**config.mk**
```make
export PLATFORM = asap7
export DESIGN_NAME = mem_access_unit
export DESIGN_NICKNAME = d
export VERILOG_FILES = /design/src/rtl/mem_access_pkg.sv /design/src/rtl/mem_lane_align.sv /design/src/rtl/mem_access_unit.sv
export SDC_FILE = /design/constraint.sdc
export NUM_CORES = 1
export LEC_CHECK = 0
export BUFFER_PORTS_ARGS = -buffer_cell BUFx4_ASAP7_75t_R
export CORE_ASPECT_RATIO = 0.75
export CORE_MARGIN = 1
export CORE_UTILIZATION = 57
export CORNER = BC
export CTS_CLUSTER_SIZE = 20
export DETAILED_ROUTE_END_ITERATION = 7
export PLACE_DENSITY = 0.87
export SLEW_MARGIN = 20
export SYNTH_ARGS = -nofsm -noshare
export SYNTH_HDL_FRONTEND = slang
export SYNTH_SLANG_ARGS = --single-unit
```
**constraint.sdc**
```tcl
# times in ps, capacitances in fF
create_clock -name Clk -period 360 [get_ports Clk]
set_clock_uncertainty 10 [all_clocks]
set_input_delay 72 -clock Clk [delete_from_list [all_inputs] [get_ports Clk]]
set_output_delay 72 -clock Clk [all_outputs]
set_load 5 [all_outputs]
```
**src/rtl/mem_access_pkg.sv**
```systemverilog
// Shared types and size encodings for the byte-addressed load/store front end.
// The size codes match the data memory's MByte decoding.
package mem_access_pkg;

   typedef enum logic [1:0] {
      IDLE  = 2'b00,
      READ  = 2'b01,
      WRITE = 2'b10,
      RESP  = 2'b11
   } accState_t;

   localparam logic [1:0] SIZE_WORD = 2'b00;
   localparam logic [1:0] SIZE_HALF = 2'b01;
   localparam logic [1:0] SIZE_BYTE = 2'b10;

   // Size code 2'b11 behaves like a word access.
   function automatic logic isWordSize(input logic [1:0] size);
      return (size != SIZE_HALF) && (size != SIZE_BYTE);
   endfunction

endpackage

```
**src/rtl/mem_lane_align.sv**
```systemverilog
// Combinational lane handling: load extract/extend, store lane merge,
// and the alignment check applied to incoming requests.
module mem_lane_align
   import mem_access_pkg::*;
(
   input  logic [1:0]  laneOffset,
   input  logic [1:0]  laneSize,
   input  logic        laneSigned,
   input  logic [31:0] rdWord,
   input  logic [31:0] wData,
   input  logic [1:0]  chkOffset,
   input  logic [1:0]  chkSize,
   output logic [31:0] loadData,
   output logic [31:0] mergedWord,
   output logic        misaligned
);

   logic [7:0]  byteSel;
   logic [15:0] halfSel;
   logic [4:0]  bitBase;

   assign bitBase = {laneOffset, 3'b000};
   assign byteSel = rdWord[bitBase +: 8];
   assign halfSel = laneOffset[1] ? rdWord[31:16] : rdWord[15:0];

   always_comb begin
      loadData = rdWord;
      case (laneSize)
         SIZE_BYTE: loadData = {{24{laneSigned & byteSel[7]}}, byteSel};
         SIZE_HALF: loadData = {{16{laneSigned & halfSel[15]}}, halfSel};
         default:   loadData = rdWord;
      endcase
   end

   always_comb begin
      mergedWord = rdWord;
      case (laneSize)
         SIZE_BYTE: mergedWord[bitBase +: 8] = wData[7:0];
         SIZE_HALF: begin
            if (laneOffset[1]) mergedWord[31:16] = wData[15:0];
            else               mergedWord[15:0]  = wData[15:0];
         end
         default:   mergedWord = wData;
      endcase
   end

   always_comb begin
      misaligned = 1'b0;
      case (chkSize)
         SIZE_BYTE: misaligned = 1'b0;
         SIZE_HALF: misaligned = chkOffset[0];
         default:   misaligned = |chkOffset;
      endcase
   end

endmodule

```
**src/rtl/mem_access_unit.sv**
```systemverilog
// Load/store front end between the MEM stage and a word-addressed data memory.
// One request at a time; sub-word stores at any offset go through read-modify-write.
module mem_access_unit
   import mem_access_pkg::*;
#(
   parameter int ADDR_W = 6
) (
   input  logic        Clk,
   input  logic        Reset,
   input  logic        ReqValid,
   output logic        ReqReady,
   input  logic        ReqWrite,
   input  logic [1:0]  ReqSize,
   input  logic        ReqSigned,
   input  logic [31:0] ReqAddr,
   input  logic [31:0] ReqWData,
   output logic        RespValid,
   output logic [31:0] RespRData,
   output logic        RespErr,
   output logic [31:0] MemAddress,
   output logic [31:0] MemWriteData,
   output logic        MemRead,
   output logic        MemWrite,
   output logic [1:0]  MByte,
   input  logic [31:0] MemReadData
);

   accState_t         state;
   logic [ADDR_W-1:0] wordIdxQ;
   logic [1:0]        offsQ;
   logic [1:0]        sizeQ;
   logic              signedQ;
   logic              writeQ;
   logic [31:0]       wDataQ;

   logic [ADDR_W-1:0] memAddrQ;
   logic [31:0]       memWDataQ;
   logic              memReadQ;
   logic              memWriteQ;
   logic              respValidQ;
   logic              respErrQ;
   logic [31:0]       respRDataQ;

   logic [31:0]       loadData;
   logic [31:0]       mergedWord;
   logic              misaligned;

   // Address bits above the memory depth are ignored.
   logic unusedAddrBits;
   assign unusedAddrBits = ^ReqAddr[31:ADDR_W+2];

   mem_lane_align uAlign (
      .laneOffset (offsQ),
      .laneSize   (sizeQ),
      .laneSigned (signedQ),
      .rdWord     (MemReadData),
      .wData      (wDataQ),
      .chkOffset  (ReqAddr[1:0]),
      .chkSize    (ReqSize),
      .loadData   (loadData),
      .mergedWord (mergedWord),
      .misaligned (misaligned)
   );

   always_ff @(posedge Clk) begin
      if (Reset) begin
         state      <= IDLE;
         wordIdxQ   <= '0;
         offsQ      <= '0;
         sizeQ      <= '0;
         signedQ    <= 1'b0;
         writeQ     <= 1'b0;
         wDataQ     <= '0;
         memAddrQ   <= '0;
         memWDataQ  <= '0;
         memReadQ   <= 1'b0;
         memWriteQ  <= 1'b0;
         respValidQ <= 1'b0;
         respErrQ   <= 1'b0;
         respRDataQ <= '0;
      end else begin
         memAddrQ   <= '0;
         memWDataQ  <= '0;
         memReadQ   <= 1'b0;
         memWriteQ  <= 1'b0;
         respValidQ <= 1'b0;
         respErrQ   <= 1'b0;
         respRDataQ <= '0;
         case (state)
            IDLE: begin
               if (ReqValid) begin
                  wordIdxQ <= ReqAddr[ADDR_W+1:2];
                  offsQ    <= ReqAddr[1:0];
                  sizeQ    <= ReqSize;
                  signedQ  <= ReqSigned;
                  writeQ   <= ReqWrite;
                  wDataQ   <= ReqWData;
                  if (misaligned) begin
                     state      <= RESP;
                     respValidQ <= 1'b1;
                     respErrQ   <= 1'b1;
                  end else if (ReqWrite && isWordSize(ReqSize)) begin
                     state     <= WRITE;
                     memWriteQ <= 1'b1;
                     memAddrQ  <= ReqAddr[ADDR_W+1:2];
                     memWDataQ <= ReqWData;
                  end else begin
                     state    <= READ;
                     memReadQ <= 1'b1;
                     memAddrQ <= ReqAddr[ADDR_W+1:2];
                  end
               end
            end
            READ: begin
               if (writeQ) begin
                  state     <= WRITE;
                  memWriteQ <= 1'b1;
                  memAddrQ  <= wordIdxQ;
                  memWDataQ <= mergedWord;
               end else begin
                  state      <= RESP;
                  respValidQ <= 1'b1;
                  respRDataQ <= loadData;
               end
            end
            WRITE: begin
               state      <= RESP;
               respValidQ <= 1'b1;
            end
            default: state <= IDLE;
         endcase
      end
   end

   assign ReqReady     = (state == IDLE);
   assign MemRead      = memReadQ;
   assign MemWrite     = memWriteQ;
   assign MemAddress   = {{(32-ADDR_W){1'b0}}, memAddrQ};
   assign MemWriteData = memWDataQ;
   assign MByte        = SIZE_WORD;
   assign RespValid    = respValidQ;
   assign RespErr      = respErrQ;
   assign RespRData    = respRDataQ;

endmodule

```
### Yosys cells after proc, flatten, opt, wreduce, memory -nomap -nowiden

Cells that the tools add are included.

* register bits: 120
* output and inout port bits: 103
* input port bits: 103
* memory bits (read-only): 0
* RAM bits: 0
* memories kept: 0
* bits in latches: 0
* logic and storage cells: 71

* bitwise gates (word level): 5
* $lt $le $gt $ge: 0
* shifts and indexed selects: 3
* divide/modulo/power cells: 0
* $add $sub $neg: 1
* eq/ne operators: 9
* multiplexer cells: 31
* multiply operators: 0
* reduce and logical (&&, ||, !) cells: 8

Operators with widths (number)
* one-hot mux 32 bit (2 select lines): 3
* 2-to-1 mux 32 bit: 4
* 2-to-1 mux 16 bit: 3
* bitwise mux 32 bit: 1
* variable shift 8 x 7 -> 32 bit, first input constant: 1
* variable part select 32 x 6 -> 8 bit: 1
* variable part select 8 x 7 -> 32 bit: 1
* 2-to-1 mux 6 bit: 3
* one-hot mux 6 bit (2 select lines): 1
* 2-to-1 mux 1 bit: 9
* negator 5 -> 7 bit: 1
* == test 2 x 1 -> 1 bit, second input constant: 3
* == test 2 bit, second input constant: 3
* 2-to-1 mux 2 bit: 3
* one-hot mux 2 bit (3 select lines): 1
* inequality test 2 bit, second input constant: 2
* one-hot mux 1 bit (2 select lines): 2
* OR reduction 2 bit: 2
* OR reduction 4 bit: 1
* inverter 1 bit: 3
* one-hot mux 1 bit (3 select lines): 1
* OR reduction 3 bit: 1
* AND 1 bit: 2
* logical AND 1 bit: 2
* other kinds (3): 3

### Depth between registers and ports, before layout

Gate-level depths: netlist of the first run.

* depth after elaboration: 7
* mapped depth: 8
* gate-level depth less buffers: 5

### Hierarchy

Synthesis of the first run repeated with hierarchy kept, for this count alone.

* cell total of the unflattened synthesis: 770
* area total of the unflattened synthesis: 94.712 sq um

By module, submodules not included
* mem_access_unit: times used 1, area an instance 66.106 sq um, cells each 495, seq. area each 34.992 sq um
* mem_lane_align: times used 1, area an instance 28.606 sq um, cells each 275, seq. area each 0.000 sq um

### Worst setup path after synthesis of the first run

Ideal clock, no wire load.

* kind: input to register
* start: input ReqSize[1]
* end: register memWDataQ[6] (netlist: MemWriteData[6])
* library setup time: 15.3 ps
* path buffers: 1
* setup slack: 155.8 ps
* arrival time: 178.9 ps
* stages: 5
* path through: XNOR2x2 AND3x1 AND2x4 BUFx2 AO32x2

* cells in the longest elaborated chain, start to end: 7
* elaborated cells on any way between the ends: 11
* classes of those cells: eq/ne: 4; mux: 5; reduce/logical: 2

Ends and longest elaborated chain
* start: declaration: RTL line mem_access_unit.sv:13 `input logic [1:0] ReqSize,`
* inequality test 2 x 1 -> 1 bit / inequality test 2 bit (equally long branches): RTL line mem_access_pkg.sv:18 `return (size != SIZE_HALF) && (size != SIZE_BYTE);`
* logical AND 1 bit: RTL line mem_access_pkg.sv:18
* logical AND 1 bit: RTL line mem_access_unit.sv:102 `end else if (ReqWrite && isWordSize(ReqSize)) begin`
* 2-to-1 mux 32 bit: RTL line mem_access_unit.sv:102
* 2-to-1 mux 32 bit *: RTL line mem_access_unit.sv:98 `if (misaligned) begin`
* 2-to-1 mux 32 bit *: RTL line mem_access_unit.sv:91 `if (ReqValid) begin`
* one-hot mux 32 bit (2 select lines) *: RTL line mem_access_unit.sv:89 `case (state)`
* end signal: assignment: RTL line mem_access_unit.sv:106 `memWDataQ <= ReqWData;`
* end signal: assignment: RTL line mem_access_unit.sv:119 `memWDataQ <= mergedWord;`
* end: declaration: RTL line mem_access_unit.sv:37 `logic [31:0] memWDataQ;`

Every way passes the cells marked *; elsewhere a longest branch is shown, timed or not.
A chain may end at the register's enable or synchronous reset.

### Worst setup path in the final report of the first run

* start: register offsQ[1]
* end: register respRDataQ[4] (netlist: RespRData[4])

* cells in the longest elaborated chain, start to end: 2
* elaborated cells on any way between the ends: 3
* classes of those cells: shift: 1; mux: 2

Ends and longest elaborated chain
* start: declaration: RTL line mem_access_unit.sv:30 `logic [1:0] offsQ;`
* start signal: assignment: RTL line mem_access_unit.sv:93 `offsQ <= ReqAddr[1:0];`
* variable part select 32 x 6 -> 8 bit / 2-to-1 mux 16 bit (equally long branches): RTL line mem_lane_align.sv:23, mem_lane_align.sv:24
* one-hot mux 32 bit (2 select lines) *: RTL line mem_lane_align.sv:28 `case (laneSize)`
* end signal: assignment: RTL line mem_access_unit.sv:123 `respRDataQ <= loadData;`
* end: declaration: RTL line mem_access_unit.sv:42 `logic [31:0] respRDataQ;`

Marks and branches as above.

==> impl_metrics.yaml, run 1 <==
run_status:
  status: "complete, no violations"
cts:
  buffers_from_clock_root_to_sink_at_most: 2
  insertion_delay_to_the_later_sink_of_the_worst_skew_pair_ps: 62
  tritoncts_buffer_count: 17
  cts_setup_buffers: 0
  hold_fix_buffers_at_cts: 0
  resized_cells_post_cts: 0
  clock_root_buffer_master: "BUFx4"
  tritoncts_num_sinks: 120
  clk_pin_slew_worst_paths_ps: 11
  htree_num_levels: 4
  tritoncts: "built"
die:
  fp-row-count: 39
  design.portCount: 206
  floorplan.initialDensity_pct: 57.8
  fp.dieW_um: 16.2
  dieArea_sq_um: 205
  die_height_um: 12.6
  core-area_sq_um: 149
drt:
  detailroute.via_count: 6782
  postRouteWirelength_um: 2080
  m4RoutedLength_um: 368
  maxUsedRoutingLayer: "M5"
  detail_route.first_pass.iterations: 4
  avgViaCountPerCell: 7.51
  m2_length_um: 709
  route.detailed.drc: 0
  wl_per_cell_um: 2.31
  drt_iter0_markers: 205
  route.m3.wl_um: 911
  postRouteAntennaNets: 0
final_layout:
  share_of_layout_cells_above_drive_strength_1_pct: 47.5
  final_common_cell: "BUFx4"
  fin_area_sq_um: 106
  stdcell_count: 903
  area_delta_synth_final_pct: 23.6
  antennaDiodeCount: 0
  layout.nets: 915
  fillerInstances: 661
  layout_common_cells: "154 x BUFx4, 120 x DFFHQNx1, 108 x INVx1, 55 x AO21x1"
global_routing:
  grt_overflow_total: 0
  first_global_vias: 6194
  grtUsageTotal_pct: 12.1
  pin_count_of_the_biggest_net_entering_global_routing: 60
  first_pass_grt_wire_length_um: 3160
job:
  cap_viol_max_count: 0
sta:
  maxClockFrequency_mhz: 4060
  finalHoldViolations: 0
  timing.slew.headroom_pct: 56.4
  finalCriticalPeriod_ps: 246
  setup_total_negative_slack_ps: 0
  timing_max_transition_violations_final: 0
  setup_viol: 0
  final_critical_path_setup_slack_ps: 114
  setup_repair_after_global_routing_missed_its_margin: "false"
  tightestPinTransition_ps: 140
  period_share_pct: 68.4
critical_path:
  startpoint_type: "flip-flop"
  worst_ep_required_time_ps: 406
  critical_path.top_delay_family: "compound AO/OA/AOI/OAI gates"
  critical-path-max-stage-delay_ps: 41
  worst_endpoint_data_arrival_time_ps: 293
  worstPathBufferInverterCount: 2
  worstPathCellList: "BUFx3, INVx3, OA211x2, NOR2x2, AO222x2, AND2x4"
  critical_path.max_fanout: 30
  setup.worst_path.class: "flip-flop to flip-flop"
  crit_path_top_delay_cell: "OA211x2"
  setup.worst_path.end_class: "flip-flop"
placement:
  dp_worst_setup_slack_ps: 92.4
  gpl.final_weighted_congestion: 0.631
  numPlacedInstances: 871
  numPortBuffers: 153
  place_area_sq_um: 99.3
  dpl.hpwl_um: 1570
synth:
  postSynthAreaPerCell_sq_um: 0.126
  ys_seq_elements: 120
  synthesis.instances: 684
  synth.top_cell.area_share_pct: 40.7
  synth_top_flop_cell: "DFFHQNx1"
  post_synth_instance_area_sq_um: 86.0
  synth.largest_area_cell: "DFFHQNx1"
  synthArstFlopShare_pct: 0
  seq_area_frac_synth_pct: 40.7
  yosys_warnings: 1
  synth.lib_cells_used.distinct: 38
  post_synth_main_area_contributors: "DFFHQNx1 41%, OA211x2 6.4%, AO21x1 5.6%"
power:
  leakagePower_nw: 72.3
  cellPowerDensity_mw_per_mm2: 15700
  power.ir.vdd_worst_uv: 6140
worst_hold_path:
  hold_path.class: "input port to flip-flop"
registers in the layout, indices dropped and copies added (netlist names), 2 cells and up:
signal and flops:
wordIdxQ 6, state 2, offsQ 2, memAddrQ 6
wDataQ 32, sizeQ 2, MemWriteData 32, RespRData 32
synthesized netlist by cell type (3+ instances only):
| library cell | n |
|---|---|
| DFFHQNx1 | 120 |
| INVx1 | 108 |
| BUFx2 | 59 |
| AO21x1 | 55 |
| AND2x2 | 47 |
| OA211x2 | 47 |
| AO32x1 | 36 |
| OA21x2 | 35 |
| OR2x2 | 35 |
| NAND2x1 | 24 |
| AO222x2 | 15 |
| NOR2x1 | 14 |
| AOI21x1 | 12 |
| AND3x1 | 11 |
| BUFx3 | 8 |
| AND2x4 | 7 |
| AO221x1 | 7 |
| AO22x1 | 5 |
| BUFx6f | 5 |
| BUFx4f | 4 |
| AO32x2 | 3 |
| AOI211x1 | 3 |
| NOR2x2 | 3 |
| OAI21x1 | 3 |
report_power, final:
group	leakage, nW	internal, mW	switching, mW
clock	6.75	0.537	0.224
combinational	45.9	0.167	0.167
sequential	19.6	0.553	0.0234
total	72.3	1.26	0.415
cells by family after synthesis:
logic type             count (synthesis)  synth area share [%]
AO/OA/AOI/OAI                        226                  30.0
XOR/XNOR                               2                 0.373
buffers and inverters                187                  13.0
flip-flops                           120                  40.7
other                                  1                0.0508
AND/OR/NAND/NOR                      148                  15.9
final cells by class:
class	instances	area (sq um)	area share, %
sequential	120	35.0	32.9
clock inverter	3	0.248	0.233
clock buffer	29	6.77	6.36
timing repair buffer	158	16.1	15.1
multi-input combinational	376	39.8	37.5
tie	28	1.22	1.15
tap	78	2.27	2.14
inverter	111	4.97	4.67
layer usage:
metal / vias to the layer above / global-route usage [%]
M4: 140 / 6.28
M1: 2544 / -
M2: 3438 / 27.7
M6: 0 / 0
M7: - / 0
M3: 660 / 22.1
M5: 0 / 3.98
final timing paths:
kind                                  start  slack [ps]  cells past startpoint      endpoint
worst max-delay path               offsQ[1]         114                      6  RespRData[4]
worst min-delay path                  Reset          13                      2      state[1]
worst max register to register     offsQ[1]         114                      6  RespRData[4]
worst min register to register  wordIdxQ[3]          44                      3   memAddrQ[3]
metrics by stage:
step	utilization, %	power, mW	hold slack [ps]
floorplan	-	0.860	40.1
global placement	66.7	0.916	43.5
detailed placement	66.7	0.920	44.9
CTS	71.4	1.67	11.8
global route	71.4	1.70	10.1
finish	71.4	1.67	12.9
Note: power is estimated with default switching activity, not from simulation.
==> run 2: changes to the inputs <==
ABC_AREA = 1   (was unset)
CORE_UTILIZATION = 55   (was 57)
PLACE_DENSITY = 0.82   (was 0.87)
clock period = 240 ps   (was 360 ps; I/O delays follow)
==> run 2 against run 1 <==
- flip-flop and latch count unchanged
- final cell count increased by 34%
- via count grew 25%
- total power grew 64%
- largest power group unchanged
==> impl_metrics.yaml, run 2 <==
placement:
  place_area_sq_um: 124
  dpl.hpwl_um: 1870
  numPortBuffers: 153
  gpl.final_weighted_congestion: 0.604
  dp_worst_setup_slack_ps: 27.9
  numPlacedInstances: 1104
die:
  fp.dieW_um: 18.2
  design.portCount: 206
  fp-row-count: 44
  core-area_sq_um: 192
  floorplan.initialDensity_pct: 56.4
  die_height_um: 14.2
  dieArea_sq_um: 258
drt:
  detailroute.via_count: 8496
  drt_iter0_markers: 160
  postRouteWirelength_um: 2480
  avgViaCountPerCell: 7.01
  postRouteAntennaNets: 0
  route.detailed.drc: 0
  wl_per_cell_um: 2.05
  detail_route.first_pass.iterations: 4
cts:
  insertion_delay_to_the_later_sink_of_the_worst_skew_pair_ps: 64
  buffers_from_clock_root_to_sink_at_most: 2
  htree_num_levels: 4
  tritoncts_buffer_count: 17
  tritoncts_num_sinks: 120
  clock_root_buffer_master: "BUFx4"
  tritoncts: "built"
  clk_pin_slew_worst_paths_ps: 13
synth:
  seq_area_frac_synth_pct: 32.2
  synthesis.instances: 892
  synth.top_cell.area_share_pct: 32.2
  post_synth_main_area_contributors: "DFFHQNx1 32%, AOI21x1 12%, OAI21x1 10%"
  synth_top_flop_cell: "DFFHQNx1"
  yosys_warnings: 1
  post-synth-top-count-cell: "DFFHQNx1"
  synth.top_cells.by_count: "120 x DFFHQNx1, 115 x INVx1, 109 x AOI21x1"
  synth.lib_cells_used.distinct: 32
  synth.largest_area_cell: "DFFHQNx1"
  post_synth_instance_area_sq_um: 109
  ys_seq_elements: 120
  postSynthAreaPerCell_sq_um: 0.122
  synthArstFlopShare_pct: 0
final_layout:
  fin_area_sq_um: 136
  area_delta_synth_final_pct: 25.6
  final_common_cell: "BUFx4"
  stdcell_count: 1212
  layout_common_cells: "154 x BUFx4, 118 x DFFHQNx1, 115 x INVx1, 109 x AOI21x1, 93 x OAI21x1"
  antennaDiodeCount: 0
  layout.nets: 1214
  share_of_layout_cells_above_drive_strength_1_pct: 37.0
  final_core_util_pct: 70.9
sta:
  period_share_pct: 96.9
  tightestPinTransition_ps: 90.1
  setup_total_negative_slack_ps: 0
  hold_slack_ps: 2.56
  setup_repair_after_global_routing_missed_its_margin: "false"
  finalHoldViolations: 0
  timing_max_transition_violations_final: 0
  timing.slew.headroom_pct: 71.8
  setup_viol: 0
  final_critical_path_setup_slack_ps: 7.50
  maxClockFrequency_mhz: 4300
  finalCriticalPeriod_ps: 232
power:
  design_power_total_mw: 2.75
  cellPowerDensity_mw_per_mm2: 20100
  power.ir.vdd_worst_uv: 10100
  leakagePower_nw: 86.0
critical_path:
  regToRegEndpoint: "RespRData[3]"
  crit_path_end: "ReqReady"
  setup.worst_path.end_class: "output pin"
  startpoint_type: "flip-flop"
  regToRegSetupSlack_ps: 14
  launching_instance_or_port_of_the_critical_path: "state[1]"
  reg2reg_from: "offsQ[0]"
  worst_r2r_path_depth: 7
  worst_endpoint_data_arrival_time_ps: 175
  critical_path.max_fanout: 11
  setup.worst_path.class: "flip-flop to output pin"
  worst_ep_required_time_ps: 182
global_routing:
  grt_overflow_total: 0
  grtUsageTotal_pct: 11.9
  pin_count_of_the_biggest_net_entering_global_routing: 44
  first_global_vias: 7885
  first_pass_grt_wire_length_um: 3890
worst_hold_path:
  hp-start: "MemReadData[22]"
  hold_path.class: "input port to flip-flop"
run_status:
  status: "complete, no violations"
job:
  cap_viol_max_count: 0
[run 2: cell count changes in the layout (fill, tap and decap cells not counted), sizes merged, moves of 34 or more]
| cell | before | now |
|---|---|---|
| AO32 | 39 | 0 |
| AOI21 | 12 | 109 |
| BUF | 187 | 286 |
| NAND2 | 25 | 87 |
| NOR2 | 17 | 66 |
| OA211 | 47 | 13 |
| OAI21 | 3 | 93 |
| OR2 | 37 | 1 |
[run 2: worst min path at each step]
| stage | to | slack [ps] | depth (start not counted) |
|---|---|---|---|
| 6_report | RespRData[22] | 3 | 3 |
| 5_1_grt | RespRData[29] | 0.2 | 3 |
| 4_1_cts | RespRData[21] | 0.05 | 3 |
| 3_5_place_dp | wordIdxQ[4] | 37 | 2 |
| 3_3_place_gp | wordIdxQ[4] | 35 | 2 |
| 2_1_floorplan | wordIdxQ[4] | 34 | 2 |
[run 2: per-layer routing]
layer,up-vias,wire [um],track usage [%]
M6,0,0,0
M7,-,0,0
M4,133,273,4.21
M2,4489,940,27.7
M3,580,1160,22.8
M1,3294,-,-
M5,0,107,3.61
[run 2: cells by family (layout without fill, tap and decap cells)]
logic type	after synthesis	after routing	share of synthesized area, %
compound gates	315	315	33.3
buf+inv	216	421	12.2
other cells	1	28	0.0403
simple gates	239	239	22.1
flops	120	120	32.2
xor+xnor	1	1	0.148
[run 2: repair_timing]
item | in CTS | in global routing
resized for setup | 2 | 0
endpoints found under the setup margin | 1 | 1
setup buffers | 0 | 1
pin swaps | 0 | 0
hold buffers | 68 | 7
endpoints found under the hold margin | 72 | 7
[run 2: area by class of cell]
class                      count  area (sq um)
inverter                     123          5.55
multi-input combinational    555          60.5
clock inverter                12          1.81
tie                           28          1.22
tap                           88          2.57
clock buffer                  20          4.68
sequential                   120          35.0
fill                         962          56.1
timing repair buffer         266          25.0
[run 2: worst max-delay path, cell delays in order (launching register included)]
cell and delay [ps]:
DFFHQNx1 59, AND2x4 27, BUFx4 25
[run 2: where the power goes]
part	leakage [nW]	switching (mW)	total, mW	internal [mW]
logic	60.8	0.517	0.849	0.333
clock network	5.51	0.390	0.987	0.597
registers	19.7	0.0619	0.912	0.850
total	86.0	0.969	2.75	1.78
==> run 3: changes to the inputs <==
BUFFER_PORTS_ARGS = -buffer_cell BUFx2_ASAP7_75t_R   (was -buffer_cell BUFx4_ASAP7_75t_R)
==> run 3 against run 2 <==
- sequential power is essentially flat
- first-iteration DRC count grew 11%
- count of clock-buffer cells in the layout shrank 1
- total power shrank 3.1%
- fmax grew 2.1%
- register-to-register slack is essentially flat
- flip-flop and latch count is the same
- combinational power shrank 4.2%
- core utilization shrank 2.3 points
- worst hold slack lost 0.085 ps
- final area shrank 3.3%
- critical path type unchanged
- largest cell class unchanged
==> impl_metrics.yaml, run 3 (synthesis gave the netlist of run 2 again) <==
critical_path:
  critical_path.max_fanout: 11
  worstPathCellList: "AND2x4, BUFx2"
  worst_r2r_path_depth: 7
  startpoint_type: "flip-flop"
  setup.worst_path.class: "flip-flop to output pin"
  crit_path_top_delay_cell: "DFFHQNx2"
  worst_ep_required_time_ps: 182
  regToRegSetupSlack_ps: 13
  reg2reg_from: "sizeQ[0]"
  critical-path-max-stage-delay_ps: 55
  regToRegEndpoint: "RespRData[11]"
  setup.worst_path.end_class: "output pin"
  worst_endpoint_data_arrival_time_ps: 170
power:
  cellPowerDensity_mw_per_mm2: 20200
  power.ir.vdd_worst_uv: 11400
  leakagePower_nw: 80.0
final_layout:
  antennaDiodeCount: 0
  final_core_util_pct: 68.6
  layout_common_cells: "243 x BUFx2, 117 x DFFHQNx1, 115 x INVx1, 109 x AOI21x1, 93 x OAI21x1"
  fin_area_sq_um: 132
  layout.nets: 1221
  share_of_layout_cells_above_drive_strength_1_pct: 37.5
  area_delta_synth_final_pct: 21.5
  final_common_cell: "BUFx2"
drt:
  detailroute.via_count: 8325
  postRouteAntennaNets: 0
  drt_iter0_markers: 178
  detail_route.first_pass.iterations: 4
  postRouteWirelength_um: 2460
  wl_per_cell_um: 2.02
  route.detailed.drc: 0
  avgViaCountPerCell: 6.83
die:
  design.portCount: 206
  fp.dieW_um: 18.2
  dieArea_sq_um: 258
  core-area_sq_um: 192
  floorplan.initialDensity_pct: 56.4
  fp-row-count: 44
  die_height_um: 14.2
global_routing:
  pin_count_of_the_biggest_net_entering_global_routing: 52
  gr-max-usage-layer: "M2"
  global_route.usage.m2_pct: 27.4
  first_pass_grt_wire_length_um: 3860
  grtUsageTotal_pct: 11.8
  first_global_vias: 7839
  grt_overflow_total: 0
  grtUsagem4_pct: 4.17
  grt_util_m3_pct: 22.3
sta:
  timing.slew.headroom_pct: 69.7
  tightestPinTransition_ps: 97.1
  setup_repair_after_global_routing_missed_its_margin: "false"
  finalCriticalPeriod_ps: 228
  maxClockFrequency_mhz: 4390
  setup_total_negative_slack_ps: 0
  period_share_pct: 94.9
  finalHoldViolations: 0
  timing_max_transition_violations_final: 0
  setup_viol: 0
worst_hold_path:
  hp-start: "MemReadData[30]"
  hold_path.class: "input port to flip-flop"
  whs_path_depth: 3
  worst_hold_path.endpoint: "RespRData[30]"
cts:
  tritoncts_num_sinks: 120
  tritoncts: "built"
  clock_root_buffer_master: "BUFx4"
  clk_pin_slew_worst_paths_ps: 14
  tritoncts_buffer_count: 17
  buffers_from_clock_root_to_sink_at_most: 2
  insertion_delay_to_the_later_sink_of_the_worst_skew_pair_ps: 66
  htree_num_levels: 4
placement:
  gpl.final_weighted_congestion: 0.607
  place_area_sq_um: 119
  dpl.hpwl_um: 1820
  numPortBuffers: 153
job:
  cap_viol_max_count: 0
run_status:
  status: "complete, no violations"
run 3: power by group:
part	total (mW)	switching, mW	internal (mW)
logic	0.813	0.513	0.300
registers	0.914	0.0639	0.850
clock network	0.935	0.390	0.545
total	2.66	0.967	1.70
run 3: cell type report:
class,count,area (sq um)
fillers,956,60.5
multi-input cells,555,60.5
flip-flops and latches,120,35.0
repair buffers,273,20.9
inverters,123,5.55
clock buffers,19,4.24
well taps,88,2.57
clock inverters,13,1.90
tie cells,28,1.22
run 3: metal layers:
metal | vias to the layer above | part of all wire (%) | wire (um)
M1 | 3308 | - | -
M2 | 4266 | 37 | 900
M5 | 0 | 4.8 | 118
M4 | 133 | 12 | 306
M3 | 618 | 46 | 1140
M7 | - | 0 | 0
M6 | 0 | 0 | 0
run 3: critical path: cells and delay by family (launching register included):
kind,cells,cell delay (ps)
buf+inv,1,22
simple gates,1,25
flops,1,55
run 3: how the worst max path moves through the flow:
stage	cells after the start	slack (ps)	to	from
finish	2	12	ReqReady	state[1]
global route	7	4	RespRData[1]	offsQ[0]
CTS	2	2	ReqReady	state[0]
detailed placement	6	25	MemWriteData[5]	sizeQ[0]
global placement	6	27	MemWriteData[5]	sizeQ[0]
floorplan	7	42	wDataQ[3]	ReqValid
run 3: per-stage QoR:
| stage | cells | setup slack (ps) | power [mW] | hold WS (ps) |
|---|---|---|---|---|
| detailed placement | 1097 | 24.7 | 1.70 | 35.9 |
| global route | 1219 | 4.27 | 2.73 | 0.495 |
| CTS | 1210 | 2.18 | 2.65 | 0.114 |
| floorplan | 919 | 42.3 | 1.60 | 34.2 |
| finish | 1219 | 12.3 | 2.66 | 2.47 |
| global placement | 1097 | 26.7 | 1.70 | 35.3 |
run 3: repair_timing:
| action | in CTS | in global routing |
|---|---|---|
| hold buffers | 81 | 9 |
| resized for setup | 1 | 2 |
| setup buffers | 0 | 0 |
| endpoints found under the hold margin | 94 | 10 |
| endpoints found under the setup margin | 1 | 1 |
